$ cat config.mk
export PLATFORM = ihp-sg13g2
export DESIGN_NAME = cmd_frame_decoder_flat
export DESIGN_NICKNAME = d
export VERILOG_FILES = /design/src/rtl/cmd_frame_decoder_pkg.sv /design/src/rtl/cmd_frame_decoder_if.sv /design/src/rtl/cmd_frame_decoder_frame_timer.sv /design/src/rtl/cmd_frame_decoder.sv /design/src/flat_wrapper.sv
export SDC_FILE = /design/constraint.sdc
export NUM_CORES = 1
export LEC_CHECK = 0
export ABC_AREA = 1
export BUFFER_PORTS_ARGS = -buffer_cell sg13g2_buf_2
export CORE_MARGIN = 20
export CORE_UTILIZATION = 55
export CTS_BUF_LIST = sg13g2_buf_16
export CTS_CLUSTER_SIZE = 8
export DETAILED_ROUTE_END_ITERATION = 12
export GPL_ROUTABILITY_DRIVEN = 1
export PLACE_DENSITY = 0.82
export SYNTH_ARGS = -nofsm -noshare
export SYNTH_HDL_FRONTEND = slang
export SYNTH_SLANG_ARGS = --single-unit
$ cat constraint.sdc
create_clock -name clk -period 3.53 [get_ports clk]
set_input_delay 0.353 -clock clk [delete_from_list [all_inputs] [get_ports clk]]
set_output_delay 0.353 -clock clk [all_outputs]
set_load 0.005 [all_outputs]
$ cat src/rtl/cmd_frame_decoder_pkg.sv
// Shared definitions for the command-frame decoder.
// Contents:
//   OPC_*          frame opcodes recognised in IDLE
//   state_t        decoder FSM state encoding
//   OPER_*_ADDR    register-file addresses that receive ALU operands A and B
//   is_timed()     true for the states in which the inter-byte timeout runs
package cmd_frame_decoder_pkg;

  localparam logic [7:0] OPC_WR      = 8'hAA;  // opcode, addr, data
  localparam logic [7:0] OPC_RD      = 8'hBB;  // opcode, addr
  localparam logic [7:0] OPC_ALU_OP  = 8'hCC;  // opcode, A, B, fun
  localparam logic [7:0] OPC_ALU_FUN = 8'hDD;  // opcode, fun

  localparam int OPER_A_ADDR = 0;
  localparam int OPER_B_ADDR = 1;

  typedef enum logic [2:0] {
    IDLE,
    WR_ADDR,
    WR_DATA,
    RD_ADDR,
    OP_A,
    OP_B,
    ALU_FUN,
    WAIT_RESP
  } state_t;

  // States that sit in the middle of a frame waiting for the next byte.
  function automatic logic is_timed(state_t s);
    return (s == WR_ADDR) || (s == WR_DATA) || (s == RD_ADDR) ||
           (s == OP_A) || (s == OP_B) || (s == ALU_FUN);
  endfunction

endpackage

$ cat src/rtl/cmd_frame_decoder_if.sv
// Link between the command-frame decoder and its environment.
// Signals:
//   rx_data / rx_data_valid  received byte, qualified by a one-cycle pulse
//   resp_done                one-cycle pulse: TX side has sent the response
//   rf_addr / rf_wr_data / rf_wr_en / rf_rd_en   register-file access
//   alu_fun / alu_en / clk_gate_en               ALU control
//   busy / frame_err         status
//   state                    debug view of the decoder FSM
// Handshake: there is no backpressure anywhere. rx_data_valid and resp_done
// are single-cycle pulses that are always taken in the cycle they are high;
// every strobe the decoder drives (rf_wr_en, rf_rd_en, alu_en, frame_err) is
// a single-cycle pulse the consumer must take in that cycle.
// Modports: master = decoder side, slave = environment side.
interface cmd_frame_decoder_if
  import cmd_frame_decoder_pkg::*;
#(
  parameter int DATA_WIDTH = 8,
  parameter int ADDR_WIDTH = 4,
  parameter int FUN_WIDTH  = 4
);
  logic [DATA_WIDTH-1:0] rx_data;
  logic                  rx_data_valid;
  logic                  resp_done;
  logic [ADDR_WIDTH-1:0] rf_addr;
  logic [DATA_WIDTH-1:0] rf_wr_data;
  logic                  rf_wr_en;
  logic                  rf_rd_en;
  logic [FUN_WIDTH-1:0]  alu_fun;
  logic                  alu_en;
  logic                  clk_gate_en;
  logic                  busy;
  logic                  frame_err;
  state_t                state;

  modport master (
    input  rx_data, rx_data_valid, resp_done,
    output rf_addr, rf_wr_data, rf_wr_en, rf_rd_en,
    output alu_fun, alu_en, clk_gate_en, busy, frame_err, state
  );

  modport slave (
    output rx_data, rx_data_valid, resp_done,
    input  rf_addr, rf_wr_data, rf_wr_en, rf_rd_en,
    input  alu_fun, alu_en, clk_gate_en, busy, frame_err, state
  );
endinterface

$ cat src/rtl/cmd_frame_decoder_frame_timer.sv
// Inter-byte timeout counter.
// Ports:
//   clk, rst  clock, asynchronous active-low reset
//   en        count while high
//   clr       synchronous clear, wins over en
//   expired   high while enabled and the count sits at TIMEOUT_CYCLES-1
module cmd_frame_decoder_frame_timer #(
  parameter int TIMEOUT_CYCLES = 1024,
  localparam int CW = $clog2(TIMEOUT_CYCLES)
) (
  input  logic clk,
  input  logic rst,
  input  logic en,
  input  logic clr,
  output logic expired
);
  localparam logic [CW-1:0] LAST = CW'(TIMEOUT_CYCLES - 1);

  logic [CW-1:0] count;

  always_ff @(posedge clk or negedge rst) begin
    if (!rst) begin
      count <= '0;
    end else if (clr) begin
      count <= '0;
    end else if (en && !expired) begin
      // Holds at LAST so a stalled consumer never sees a wrapped count.
      count <= count + 1'b1;
    end
  end

  assign expired = en && (count == LAST);
endmodule

$ cat src/rtl/cmd_frame_decoder.sv
// Command-frame parser sitting behind the RX byte synchronizer.
// Decodes write / read / ALU frames into register-file and ALU strobes,
// holds busy until the TX side reports the response sent, and aborts a
// frame that stalls for TIMEOUT_CYCLES between bytes.
// Ports:
//   clk   system clock
//   rst   asynchronous active-low reset
//   bus   decoder side (master) of cmd_frame_decoder_if
// All outputs are registered: a strobe appears in the cycle after the
// rx_data_valid pulse that completes its step.
module cmd_frame_decoder
  import cmd_frame_decoder_pkg::*;
#(
  parameter int DATA_WIDTH     = 8,
  parameter int ADDR_WIDTH     = 4,
  parameter int FUN_WIDTH      = 4,
  parameter int TIMEOUT_CYCLES = 1024
) (
  input logic clk,
  input logic rst,
  cmd_frame_decoder_if.master bus
);
  state_t                state, state_nx;
  logic [ADDR_WIDTH-1:0] addr_q, addr_nx;
  logic [DATA_WIDTH-1:0] wdata_q, wdata_nx;
  logic [FUN_WIDTH-1:0]  fun_q, fun_nx;
  logic wr_q, wr_nx, rd_q, rd_nx, alu_q, alu_nx;
  logic gate_q, gate_nx, busy_q, busy_nx, err_q, err_nx;
  logic tmr_en, tmr_clr, expired;

  // Every byte that arrives in a mid-frame state is consumed, so any valid
  // byte there (and any state change) restarts the inter-byte window.
  assign tmr_en  = is_timed(state);
  assign tmr_clr = (bus.rx_data_valid && tmr_en) || (state_nx != state);

  cmd_frame_decoder_frame_timer #(.TIMEOUT_CYCLES(TIMEOUT_CYCLES)) u_frame_timer (
    .clk     (clk),
    .rst     (rst),
    .en      (tmr_en),
    .clr     (tmr_clr),
    .expired (expired)
  );

  always_comb begin
    state_nx = state;
    addr_nx  = addr_q;
    wdata_nx = wdata_q;
    fun_nx   = fun_q;
    wr_nx    = 1'b0;
    rd_nx    = 1'b0;
    alu_nx   = 1'b0;
    err_nx   = 1'b0;
    case (state)
      IDLE: begin
        if (bus.rx_data_valid) begin
          case (bus.rx_data)
            OPC_WR:      state_nx = WR_ADDR;
            OPC_RD:      state_nx = RD_ADDR;
            OPC_ALU_OP:  state_nx = OP_A;
            OPC_ALU_FUN: state_nx = ALU_FUN;
            default:     err_nx   = 1'b1;
          endcase
        end
      end
      WR_ADDR: begin
        if (bus.rx_data_valid) begin
          addr_nx  = bus.rx_data[ADDR_WIDTH-1:0];
          state_nx = WR_DATA;
        end else if (expired) begin
          err_nx   = 1'b1;
          state_nx = IDLE;
        end
      end
      WR_DATA: begin
        if (bus.rx_data_valid) begin
          wdata_nx = bus.rx_data;
          wr_nx    = 1'b1;
          state_nx = IDLE;
        end else if (expired) begin
          err_nx   = 1'b1;
          state_nx = IDLE;
        end
      end
      RD_ADDR: begin
        if (bus.rx_data_valid) begin
          addr_nx  = bus.rx_data[ADDR_WIDTH-1:0];
          rd_nx    = 1'b1;
          state_nx = WAIT_RESP;
        end else if (expired) begin
          err_nx   = 1'b1;
          state_nx = IDLE;
        end
      end
      OP_A, OP_B: begin
        if (bus.rx_data_valid) begin
          addr_nx  = (state == OP_A) ? ADDR_WIDTH'(OPER_A_ADDR) : ADDR_WIDTH'(OPER_B_ADDR);
          wdata_nx = bus.rx_data;
          wr_nx    = 1'b1;
          state_nx = (state == OP_A) ? OP_B : ALU_FUN;
        end else if (expired) begin
          err_nx   = 1'b1;
          state_nx = IDLE;
        end
      end
      ALU_FUN: begin
        if (bus.rx_data_valid) begin
          fun_nx   = bus.rx_data[FUN_WIDTH-1:0];
          alu_nx   = 1'b1;
          state_nx = WAIT_RESP;
        end else if (expired) begin
          err_nx   = 1'b1;
          state_nx = IDLE;
        end
      end
      WAIT_RESP: begin
        // A byte here is dropped even when resp_done lands in the same cycle.
        if (bus.rx_data_valid) err_nx = 1'b1;
        if (bus.resp_done) state_nx = IDLE;
      end
      default: state_nx = IDLE;
    endcase
    // The gate opens on entry to ALU_FUN and survives only into the
    // WAIT_RESP of that same ALU command; a read never opens it.
    gate_nx = (state_nx == ALU_FUN) || ((state_nx == WAIT_RESP) && gate_q);
    busy_nx = (state_nx == WAIT_RESP);
  end

  always_ff @(posedge clk or negedge rst) begin
    if (!rst) begin
      state   <= IDLE;
      addr_q  <= '0;
      wdata_q <= '0;
      fun_q   <= '0;
      wr_q    <= 1'b0;
      rd_q    <= 1'b0;
      alu_q   <= 1'b0;
      gate_q  <= 1'b0;
      busy_q  <= 1'b0;
      err_q   <= 1'b0;
    end else begin
      state   <= state_nx;
      addr_q  <= addr_nx;
      wdata_q <= wdata_nx;
      fun_q   <= fun_nx;
      wr_q    <= wr_nx;
      rd_q    <= rd_nx;
      alu_q   <= alu_nx;
      gate_q  <= gate_nx;
      busy_q  <= busy_nx;
      err_q   <= err_nx;
    end
  end

  assign bus.rf_addr     = addr_q;
  assign bus.rf_wr_data  = wdata_q;
  assign bus.rf_wr_en    = wr_q;
  assign bus.rf_rd_en    = rd_q;
  assign bus.alu_fun     = fun_q;
  assign bus.alu_en      = alu_q;
  assign bus.clk_gate_en = gate_q;
  assign bus.busy        = busy_q;
  assign bus.frame_err   = err_q;
  assign bus.state       = state;
endmodule

$ cat src/flat_wrapper.sv
// flat-port wrapper written by rule: the top's interface ports become plain ports
module cmd_frame_decoder_flat import cmd_frame_decoder_pkg::*;
#(
  parameter int DATA_WIDTH     = 8,
  parameter int ADDR_WIDTH     = 4,
  parameter int FUN_WIDTH      = 4,
  parameter int TIMEOUT_CYCLES = 1024
)
  (clk, rst, bus_rx_data, bus_rx_data_valid, bus_resp_done, bus_rf_addr, bus_rf_wr_data, bus_rf_wr_en, bus_rf_rd_en, bus_alu_fun, bus_alu_en, bus_clk_gate_en, bus_busy, bus_frame_err, bus_state);
  cmd_frame_decoder_if #(.DATA_WIDTH(DATA_WIDTH), .ADDR_WIDTH(ADDR_WIDTH), .FUN_WIDTH(FUN_WIDTH)) bus_i ();
  input logic clk;
  input logic rst;
  input wire logic [$bits(bus_i.rx_data)-1:0] bus_rx_data;
  input wire logic [$bits(bus_i.rx_data_valid)-1:0] bus_rx_data_valid;
  input wire logic [$bits(bus_i.resp_done)-1:0] bus_resp_done;
  output wire logic [$bits(bus_i.rf_addr)-1:0] bus_rf_addr;
  output wire logic [$bits(bus_i.rf_wr_data)-1:0] bus_rf_wr_data;
  output wire logic [$bits(bus_i.rf_wr_en)-1:0] bus_rf_wr_en;
  output wire logic [$bits(bus_i.rf_rd_en)-1:0] bus_rf_rd_en;
  output wire logic [$bits(bus_i.alu_fun)-1:0] bus_alu_fun;
  output wire logic [$bits(bus_i.alu_en)-1:0] bus_alu_en;
  output wire logic [$bits(bus_i.clk_gate_en)-1:0] bus_clk_gate_en;
  output wire logic [$bits(bus_i.busy)-1:0] bus_busy;
  output wire logic [$bits(bus_i.frame_err)-1:0] bus_frame_err;
  output wire logic [$bits(bus_i.state)-1:0] bus_state;
  assign bus_i.rx_data = bus_rx_data;
  assign bus_i.rx_data_valid = bus_rx_data_valid;
  assign bus_i.resp_done = bus_resp_done;
  assign bus_rf_addr = bus_i.rf_addr;
  assign bus_rf_wr_data = bus_i.rf_wr_data;
  assign bus_rf_wr_en = bus_i.rf_wr_en;
  assign bus_rf_rd_en = bus_i.rf_rd_en;
  assign bus_alu_fun = bus_i.alu_fun;
  assign bus_alu_en = bus_i.alu_en;
  assign bus_clk_gate_en = bus_i.clk_gate_en;
  assign bus_busy = bus_i.busy;
  assign bus_frame_err = bus_i.frame_err;
  assign bus_state = bus_i.state;
  cmd_frame_decoder #(.DATA_WIDTH(DATA_WIDTH), .ADDR_WIDTH(ADDR_WIDTH), .FUN_WIDTH(FUN_WIDTH), .TIMEOUT_CYCLES(TIMEOUT_CYCLES)) u_core (.clk(clk), .rst(rst), .bus(bus_i));
endmodule
# --- Yosys cells after proc, flatten, opt, wreduce, memory -nomap -nowiden ---
# Index checks and enable logic that the tools add are counted.
word_totals:
  input_bits: 12
  reg_bits: 35
op_classes:
  muxes: 25
  n_reduce_logical: 24
  add_sub_neg: 1
  eq_ne: 17
op_table:
  columns: ["op", "n"]
  rows:
  - ["$eq A8 B8 Y1 const B", 4]
  - ["$mux W3", 7]
  - ["$mux W10", 2]
  - ["$eq A3 B3 Y1 const B", 6]
  - ["$pmux W3 S6", 1]
  - ["$pmux W3 S4", 1]
  - ["$add A10 B1 Y10 const B", 1]
  - ["$eq A10 B10 Y1 const B", 1]
  - ["$mux W1", 9]
  - ["$mux W4", 2]
  - ["$pmux W4 S2", 1]
  - ["$logic_or A1 B1 Y1", 7]
  - ["$eq A3 B2 Y1 const B", 2]
  - ["$reduce_or A2 Y1", 3]
  - ["$reduce_or A6 Y1", 1]
  - ["$logic_and A1 B1 Y1", 4]
  - ["$reduce_and A2 Y1", 2]
  - ["$reduce_bool A2 Y1", 2]
  - ["$reduce_or A4 Y1", 1]
  - ["$eq A3 B1 Y1 const B", 1]
  - ["$logic_not A3 Y1", 1]
  - ["$ne A3 B3 Y1", 1]
  - ["$pmux W1 S3", 1]
  - ["$reduce_and A3 Y1", 1]
  - ["other kinds (5)", 5]

# --- Depth between registers and ports, before layout ---
# Gate-level depths: netlist (run 1).
logic_depth:
  ltp_word: 13
  mapped_depth: 13

# --- By module ---
# A second synthesis (run 1) with hierarchy kept.
unflattened:
  cells_unflattened: 235
  hier_area_um2: 3454.6
by_module_without_submodules:
  columns: ["mod", "area_each_um2", "n_inst", "cells_per_inst"]
  rows:
  - ["cmd_frame_decoder", 2404.0, 1, 155]
  - ["cmd_frame_decoder_frame_timer", 1050.5, 1, 80]

# --- Worst setup path before layout (run 1) ---
# No wires, ideal clock.
synth_path:
  path_type: "input to register"
  from: "input bus_rx_data[2]"
  to: "register u_core.u_frame_timer.count[0]"
  path_slack_ps: 2290
  t_arrival_ps: 1107
  path_stages: 11
  required_time_ps: 3398
  cell_sequence: "inv_1 nand2_1 nand2b_1 inv_1 nand4_1 nand3_1 nand2_1 nand2_1 nand3_1 buf_4 nor3_1"
synth_via:
  elab_chain_len: 7
  word_cells_on_any_way: 11
synth_rtl:
  columns: ["item", "line", "text"]
  rows:
  - ["start, declared", "flat_wrapper.sv:13", "input wire logic [$bits(bus_i.rx_data)-1:0] bus_rx_data;"]
  - ["$eq A8 B8 Y1", "cmd_frame_decoder.sv:56", "case (bus.rx_data)"]
  - ["$pmux W3 S4 (*)", "cmd_frame_decoder.sv:56", null]
  - ["$mux W3 (*)", "cmd_frame_decoder.sv:55", "if (bus.rx_data_valid) begin"]
  - ["$pmux W3 S6 (*)", "cmd_frame_decoder.sv:53", "case (state)"]
  - ["via u_core.state_nx[0]", "cmd_frame_decoder.sv:23", "state_t state, state_nx;"]
  - ["$ne A3 B3 Y1 (*)", "cmd_frame_decoder.sv:34", "assign tmr_clr = (bus.rx_data_valid && tmr_en) || (state_nx != state);"]
  - ["$logic_or A1 B1 Y1 (*)", "cmd_frame_decoder.sv:34", null]
  - ["$mux W10 or $reduce_bool A2 Y1 (tied branches)", null, null]
  - ["end signal, assigned", "cmd_frame_decoder_frame_timer.sv:28", "count <= count + 1'b1;"]
  - ["end, declared", "cmd_frame_decoder_frame_timer.sv:19", "logic [CW-1:0] count;"]
# The timed path passes the listed nets; every way through them passes the cells marked *.
# A chain may end at the register's enable or synchronous reset.

# --- Final worst setup path (run 1) ---
layout_path:
  from: "register u_core.state[1], in the netlist u_core.bus.state[1]"
  to: "register u_core.u_frame_timer.count[9]"
layout_via:
  elab_chain_len: 13
  word_cells_on_any_way: 33
layout_rtl:
  columns: ["item", "line", "text"]
  rows:
  - ["start, declared", "cmd_frame_decoder.sv:23", null]
  - ["start signal, assigned", "cmd_frame_decoder.sv:141", "state <= state_nx;"]
  - ["$eq A3 B1 Y1 or $eq A3 B2 Y1 (tied branches)", "cmd_frame_decoder_pkg.sv:30, cmd_frame_decoder.sv:53", null]
  - ["$logic_or A1 B1 Y1 (3 in series)", "cmd_frame_decoder_pkg.sv:30", "return (s == WR_ADDR) || (s == WR_DATA) || (s == RD_ADDR) ||"]
  - ["$logic_or A1 B1 Y1 (2 in series)", "cmd_frame_decoder_pkg.sv:31", "(s == OP_A) || (s == OP_B) || (s == ALU_FUN);"]
  - ["$logic_and A1 B1 Y1", "cmd_frame_decoder_frame_timer.sv:32", "assign expired = en && (count == LAST);"]
  - ["$mux W3", null, null]
  - ["$mux W3 (on tied branches)", null, null]
  - ["$pmux W3 S6 (*)", "cmd_frame_decoder.sv:53", null]
  - ["via u_core.state_nx[1]", "cmd_frame_decoder.sv:23", null]
  - ["$ne A3 B3 Y1 (*)", "cmd_frame_decoder.sv:34", null]
  - ["$logic_or A1 B1 Y1 (*)", "cmd_frame_decoder.sv:34", null]
  - ["$mux W10 or $reduce_bool A2 Y1 (tied branches)", null, null]
# Marked as above.

==> metrics.md, run 1 <==
| Metric | Value |
|---|---|
| Status | complete, no violations |
| Fin crit share | 45.5% |
| Pins over their fanout limit | 0 |
| # fillers | 246 |
| Psw | 0.000409 W |
| Pin count of the biggest net entering global routing | 9 |
| Share of layout cells above drive strength 1 | 21.9% |
| CP Launch Type | flip-flop |
| Clk_skew | 0.00204 ns |
| Final WL | 5.72 mm |
| Fin. Hold Viols | 0 |
| Worst-Margin Slew | 0.223 ns |
| Gr busiest metal | Metal2 |
| Register share of total power | 45.3% |
| Seq cells post-synth | 35 |
| Syn Nets | 215 |
| Top-count cell post-synth | nand2_1 |
| Clock sinks | 35 |
| Switch share | 24.6% |
| Total of max-cap violations | 0 |
| Via count | 1481 |
| Routing usage on Metal2 | 16.0% |
| Dpl ws | 1.93 ns |
| Die height | 116 µm |
| Post-Syn Area | 3190 µm² |
| Lkg Pwr | 122 nW |
| Comb pwr share | 24.3% |
| H-tree levels | 3 |
| Clock tree buffer depth | 2 |
| Leading area contributor after synthesis | dfrbpq_1 |
| Die width | 116 µm |
| Cell internal pwr | 0.00126 W |
| VDD IR max | 3.71 mV |
| Reg2reg setup slack | 1.92 ns |
| Routed length per instance | 22.0 µm |
| Clock latency on the worst-skew pair | 0.16 ns |
| Slew margin rel. | 91.1% |
| Final slew viol count | 0 |
| Initial drt markers | 79 |
| DIE AREA | 13500 µm² |
| Metal4 Resource Use GR | 0% |
| Yosys warns | 1 |
| Gpl congestion | 0.512 |
| Max Fclk | 0.622 GHz |
| Rows | 19 |
| Crit-path max FO | 8 |
| Setup ws final | 1.92 ns |
| DRT Pass-1 Iters | 4 |
| Final core utilization | 72.9% |
| Critical R2R Launch | u_core.bus.state[1] |
| Seq/Total Area, Yosys | 53.8% |
| GRT Util Overall | 6.05% |
| Total power | 0.00166 W |
| Worst path arrival time | 1.62 ns |
| Grt Metal3 use | 9.11% |
| Buffers on Ports | 36 |
| CTS root buf | buf_16 |
| Clock slew at reported path FFs | 0.02 ns |
| Vias per inst | 5.70 |
| RSZ-0062 raised after global routing | false |
| Path type of the worst setup path | reg2reg |
| CTS buffer count | 9 |
| Gr ovfl total | 0 |
| # resized after CTS | 0 |
| Post-CTS Setup Bufs | 0 |
| Reg2reg end | u_core.u_frame_timer.count[9] |
| Cell Pwr Density | 419 nW/µm² |
| Worst reg-to-reg path cell count | 11 |
| Initial antenna violation count | 0 |
| Area Growth Syn to Fin | 24.5% |
| Primary FF master, synth | dfrbpq_1 |
| # Taps | 0 |
| Worst setup startpoint | u_core.bus.state[1] |
| Detailed-route DRC error count | 0 |
| Crit path time final | 1.61 ns |
| Library cells used by synthesis | 25 |
| Post-DRT Antenna Nets | 0 |
| Mapped Cells | 203 |
| Fin area | 3970 µm² |
| Crit path required time | 3.55 ns |
| # hold bufs at CTS | 0 |
| Vias in the first global route | 1477 |
| First-pass GRT wire length | 8.98 mm |
| Clk pwr share | 30.4% |
| Post-DP Area | 3540 µm² |
| Core region area | 5450 µm² |
| Path type of the worst min-delay path | reg2reg |
| Crit path capture | u_core.u_frame_timer.count[9] |
| Io pins | 37 |
| Antenna Cells | 0 |
| Synth area leaders | dfrbpq_1, nand2_1, nor2_1, o21ai_1, inv_1 |
| Syn avg cell area | 15.7 µm² |
| CTS tree | built |
| Endpoints failing setup | 0 |
| Net count, final | 269 |
| DP HPWL | 4.39 mm |
| Crit end category | flip-flop |
| Share of the synthesized area in the top cell type | 53.8% |
| Setup tns final | 0 ns |
| Initial core utilization | 58.6% |
| Post-synth top cells | nand2_1, dfrbpq_1, inv_1 |
-- critical path, cell delays in order, from the launching register on --
cell and delay (ns):
dfrbpq_1 0.18, buf_1 0.18, inv_1 0.19, nand3_1 0.09, nor2_1 0.04, a21oi_1 0.07
nor2b_1 0.17, nand2_2 0.09, nand2_1 0.04, nand3_1 0.12, buf_1 0.17, nor3_1 0.11
-- final cells by class --
class | instances | area (µm²) | share of cell area [%]
clock buffers | 9 | 408 | 10.3
repair buffers | 47 | 406 | 10.2
flip-flops and latches | 35 | 1710 | 43.2
multi-input cells | 140 | 1280 | 32.2
clock inverters | 5 | 27.2 | 0.685
inverters | 24 | 138 | 3.47
-- worst min path at each step --
stage	startpoint	endpoint	slack (ns)	cells past startpoint
CTS	u_core.bus.rf_addr[3]	u_core.bus.rf_addr[3]	0.29	2
global route	u_core.bus.rf_addr[3]	u_core.bus.rf_addr[3]	0.31	2
floorplan	u_core.bus.clk_gate_en	u_core.bus.clk_gate_en	0.27	2
detailed placement	u_core.bus.rf_addr[3]	u_core.bus.rf_addr[3]	0.28	2
finish	u_core.bus.clk_gate_en	u_core.bus.clk_gate_en	0.29	2
global placement	u_core.bus.rf_wr_data[3]	u_core.bus.rf_wr_data[3]	0.28	2
-- flip-flops by register name, summed over array words and instances (netlist names) --
register,flops
u_core.bus.rf_wr_data,8
u_core.bus.rf_addr,4
u_core.bus.alu_en,1
u_core.bus.alu_fun,4
u_core.bus.rf_wr_en,1
u_core.bus.clk_gate_en,1
u_core.bus.busy,1
u_core.u_frame_timer.count,10
u_core.bus.rf_rd_en,1
u_core.bus.state,3
u_core.bus.frame_err,1
-- metrics by stage --
step | std cells | hold WS (ns)
after floorplan | 203 | 0.273
after global placement | 246 | 0.278
after detailed placement | 246 | 0.284
after CTS | 260 | 0.291
after global routing | 260 | 0.313
final | 260 | 0.291
-- logic make-up after synthesis --
family / count (synthesis) / synth area share (%)
AOI/OAI and AO/OA: 24 / 6.94
buffers and inverters: 28 / 6.20
DFF: 35 / 53.8
and+or+nand+nor: 104 / 27.2
muxes: 4 / 2.28
xor gates and xnor gates: 8 / 3.64
-- power groups by stage --
| stage | Clock (W) | Combinational, W | Sequential, W |
|---|---|---|---|
| floorplan | 0 | 0.000255 | 0.000753 |
| global placement | 0 | 0.000395 | 0.000753 |
| detailed placement | 0 | 0.000404 | 0.000757 |
| CTS | 0.000511 | 0.000410 | 0.000754 |
| global route | 0.000524 | 0.000453 | 0.000762 |
| finish | 0.000506 | 0.000405 | 0.000753 |
-- cells in the final DEF (no fill, tap or decap), types with 6 or more instances in the layout --
| cell type | n |
|---|---|
| nand3_1 | 10 |
| buf_16 | 9 |
| buf_2 | 36 |
| nand2_1 | 40 |
| nor2_1 | 20 |
| o21ai_1 | 15 |
| nand2b_1 | 6 |
| dfrbpq_1 | 35 |
| buf_1 | 11 |
| inv_1 | 27 |
| nor3_1 | 13 |
| a21oi_1 | 7 |
-- routing by layer --
| metal | part of all wire (%) | wire length [µm] | up-vias |
|---|---|---|---|
| Metal3 | 44 | 2520 | 21 |
| Metal2 | 54 | 3060 | 670 |
| Metal1 | - | - | 790 |
| Metal5 | 0 | 0 | - |
| Metal4 | 2.4 | 138 | 0 |
(Power assumes the default switching activity.)
==> run 2, diff against run 1 <==
--- a/config.mk
+++ b/config.mk
@@ -8,12 +8,12 @@
 export ABC_AREA = 1
 export BUFFER_PORTS_ARGS = -buffer_cell sg13g2_buf_2
 export CORE_MARGIN = 20
-export CORE_UTILIZATION = 55
+export CORE_UTILIZATION = 50
 export CTS_BUF_LIST = sg13g2_buf_16
 export CTS_CLUSTER_SIZE = 8
 export DETAILED_ROUTE_END_ITERATION = 12
 export GPL_ROUTABILITY_DRIVEN = 1
-export PLACE_DENSITY = 0.82
+export PLACE_DENSITY = 0.79
 export SYNTH_ARGS = -nofsm -noshare
 export SYNTH_HDL_FRONTEND = slang
 export SYNTH_SLANG_ARGS = --single-unit
==> constraint.sdc (replaced) <==
create_clock -name clk -period 1.4 [get_ports clk]
set_input_delay 0.14 -clock clk [delete_from_list [all_inputs] [get_ports clk]]
set_output_delay 0.14 -clock clk [all_outputs]
set_load 0.005 [all_outputs]
==> run 2 against run 1 <==
Routed wire length fell by 0.12%. Sequential share of layout area fell by 1.1 points. Combinational power rose to 2.7 times the previous value. Clock power rose to 2.5 times the previous value. Flip-flop and latch count did not move. Setup slack got worse by 1.8 ns. Via count rose by 0.54%. Critical path depth fell by 1. Die area rose by 6.5%.
==> metrics.md, run 2 (synthesized netlist as in run 1, its figures left out) <==
| Metric | Value |
|---|---|
| Initial antenna violation count | 0 |
| Total of max-cap violations | 0 |
| Path type of the worst min-delay path | in2reg |
| CTS root buf | buf_16 |
| H-tree levels | 3 |
| Crit end category | flip-flop |
| Die height | 120 µm |
| Final slew viol count | 0 |
| Routed length per instance | 20.9 µm |
| Crit path time final | 1.27 ns |
| Antenna Cells | 0 |
| Vias per inst | 5.45 |
| Commonest non-fill, non-tap cells in the layout | nand2_1, buf_2, dfrbpq_1, inv_1, buf_1 |
| Lkg Pwr | 150 nW |
| Setup tns final | 0 ns |
| Final core utilization | 68.1% |
| Clock latency on the worst-skew pair | 0.16 ns |
| Reg2reg setup slack | 0.13 ns |
| Worst path arrival time | 1.29 ns |
| Slew margin rel. | 91.2% |
| Area Growth Syn to Fin | 28.6% |
| Share of layout cells above drive strength 1 | 25.6% |
| Vias in the first global route | 1563 |
| Buffers on Ports | 36 |
| Clock slew at reported path FFs | 0.02 ns |
| Status | complete, no violations |
| DRT Pass-1 Iters | 4 |
| Net count, final | 282 |
| CTS tree | built |
| # fillers | 295 |
| Fin area | 4100 µm² |
| CP Launch Type | flip-flop |
| VDD IR max | 9.88 mV |
| Clock sinks | 35 |
| First-pass GRT wire length | 9.29 mm |
| Biggest register | u_core.u_frame_timer.count |
| GRT Util Overall | 5.96% |
| Worst setup startpoint | u_core.bus.state[2] |
| Endpoints failing setup | 0 |
| Reg2reg end | u_core.u_frame_timer.count[8] |
| Clock tree buffer depth | 2 |
| # Taps | 0 |
| # hold bufs at CTS | 0 |
| Core region area | 6020 µm² |
| RSZ-0062 raised after global routing | false |
| Max Fclk | 0.785 GHz |
| Die width | 120 µm |
| Post-DRT Antenna Nets | 0 |
| Metal4 Resource Use GR | 0% |
| Fin. Hold Viols | 0 |
| Path type of the worst setup path | reg2reg |
| Clk_skew | 0.00951 ns |
| Crit-path max FO | 7 |
| Final WL | 5.71 mm |
| Worst hold path startpoint | bus_rx_data[7] |
| DP HPWL | 4.40 mm |
| Pins over their fanout limit | 0 |
| Hold endpoint | u_core.bus.rf_wr_data[7] |
| Max FFs per register | 10 |
| Pin count of the biggest net entering global routing | 9 |
| Worst reg-to-reg path cell count | 10 |
| Worst-Margin Slew | 0.219 ns |
| Cell Pwr Density | 1050 nW/µm² |
| Via count | 1489 |
| CTS buffer count | 9 |
| Initial core utilization | 53.0% |
| Crit path required time | 1.42 ns |
| Fin crit share | 90.9% |
| Total power | 0.00430 W |
| Gr busiest metal | Metal2 |
| Io pins | 37 |
| Grt Metal3 use | 9.91% |
| Critical R2R Launch | u_core.bus.state[2] |
| Detailed-route DRC error count | 0 |
| Worst Hold Path Cells | 2 |
| Rows | 20 |
| Initial drt markers | 57 |
| DIE AREA | 14400 µm² |
| Post-DP Area | 3620 µm² |
| Gr ovfl total | 0 |
| Routing usage on Metal2 | 14.5% |
| Gpl congestion | 0.502 |
## run 2: layer usage
metal / wire (µm) / vias to the layer above
Metal4: 68 / 0
Metal3: 2590 / 16
Metal5: 0 / -
Metal1: - / 825
Metal2: 3050 / 648
## run 2: worst max-delay path, stage by stage, from the launching register on
cell	delay (ns)
dfrbpq_2	0.23
nand2_2	0.08
nor2_2	0.09
nor2_2	0.07
nor2b_2	0.10
o21ai_1	0.09
nand2_1	0.07
nand2_2	0.05
xnor2_1	0.12
buf_4	0.12
nor3_1	0.11
## run 2: cell type report
type,instances,area [µm²],share of cell area (%)
inverters,24,138,3.36
repair buffers,60,513,12.5
flip-flops and latches,35,1730,42.1
clock buffers,9,408,9.96
multi-input cells,140,1290,31.4
clock inverters,5,27.2,0.664
## run 2: worst max-delay path by stage
stage	endpoint	slack [ns]	cells after the start
floorplan	u_core.u_frame_timer.count[0]	0.20	10
global placement	u_core.u_frame_timer.count[8]	0.10	10
detailed placement	u_core.u_frame_timer.count[4]	0.08	10
CTS	u_core.u_frame_timer.count[8]	0.04	11
global route	u_core.u_frame_timer.count[9]	0.01	11
finish	u_core.u_frame_timer.count[8]	0.13	10
## run 2: timing repair
action / 4_1_cts / 5_1_grt
endpoints found under the setup margin: 0 / 10
setup buffers: 0 / 3
hold endpoints to repair: 0 / 0
resized for setup: 0 / 11
## run 2: report_power, final
| part | switching (W) | internal (W) |
|---|---|---|
| Clock | 0.000335 | 0.000942 |
| Sequential | 0.000133 | 0.00180 |
| Combinational | 0.000579 | 0.000512 |
| Total | 0.00105 | 0.00325 |
## run 2: per-stage QoR
stage                     hold WS [ns]  worst slack (ns)  cells
after global routing             0.174            0.0133    273
after global placement           0.279             0.101    256
final                            0.186             0.127    273
after CTS                        0.187            0.0427    270
after detailed placement         0.281            0.0827    256
after floorplan                  0.237             0.199    203
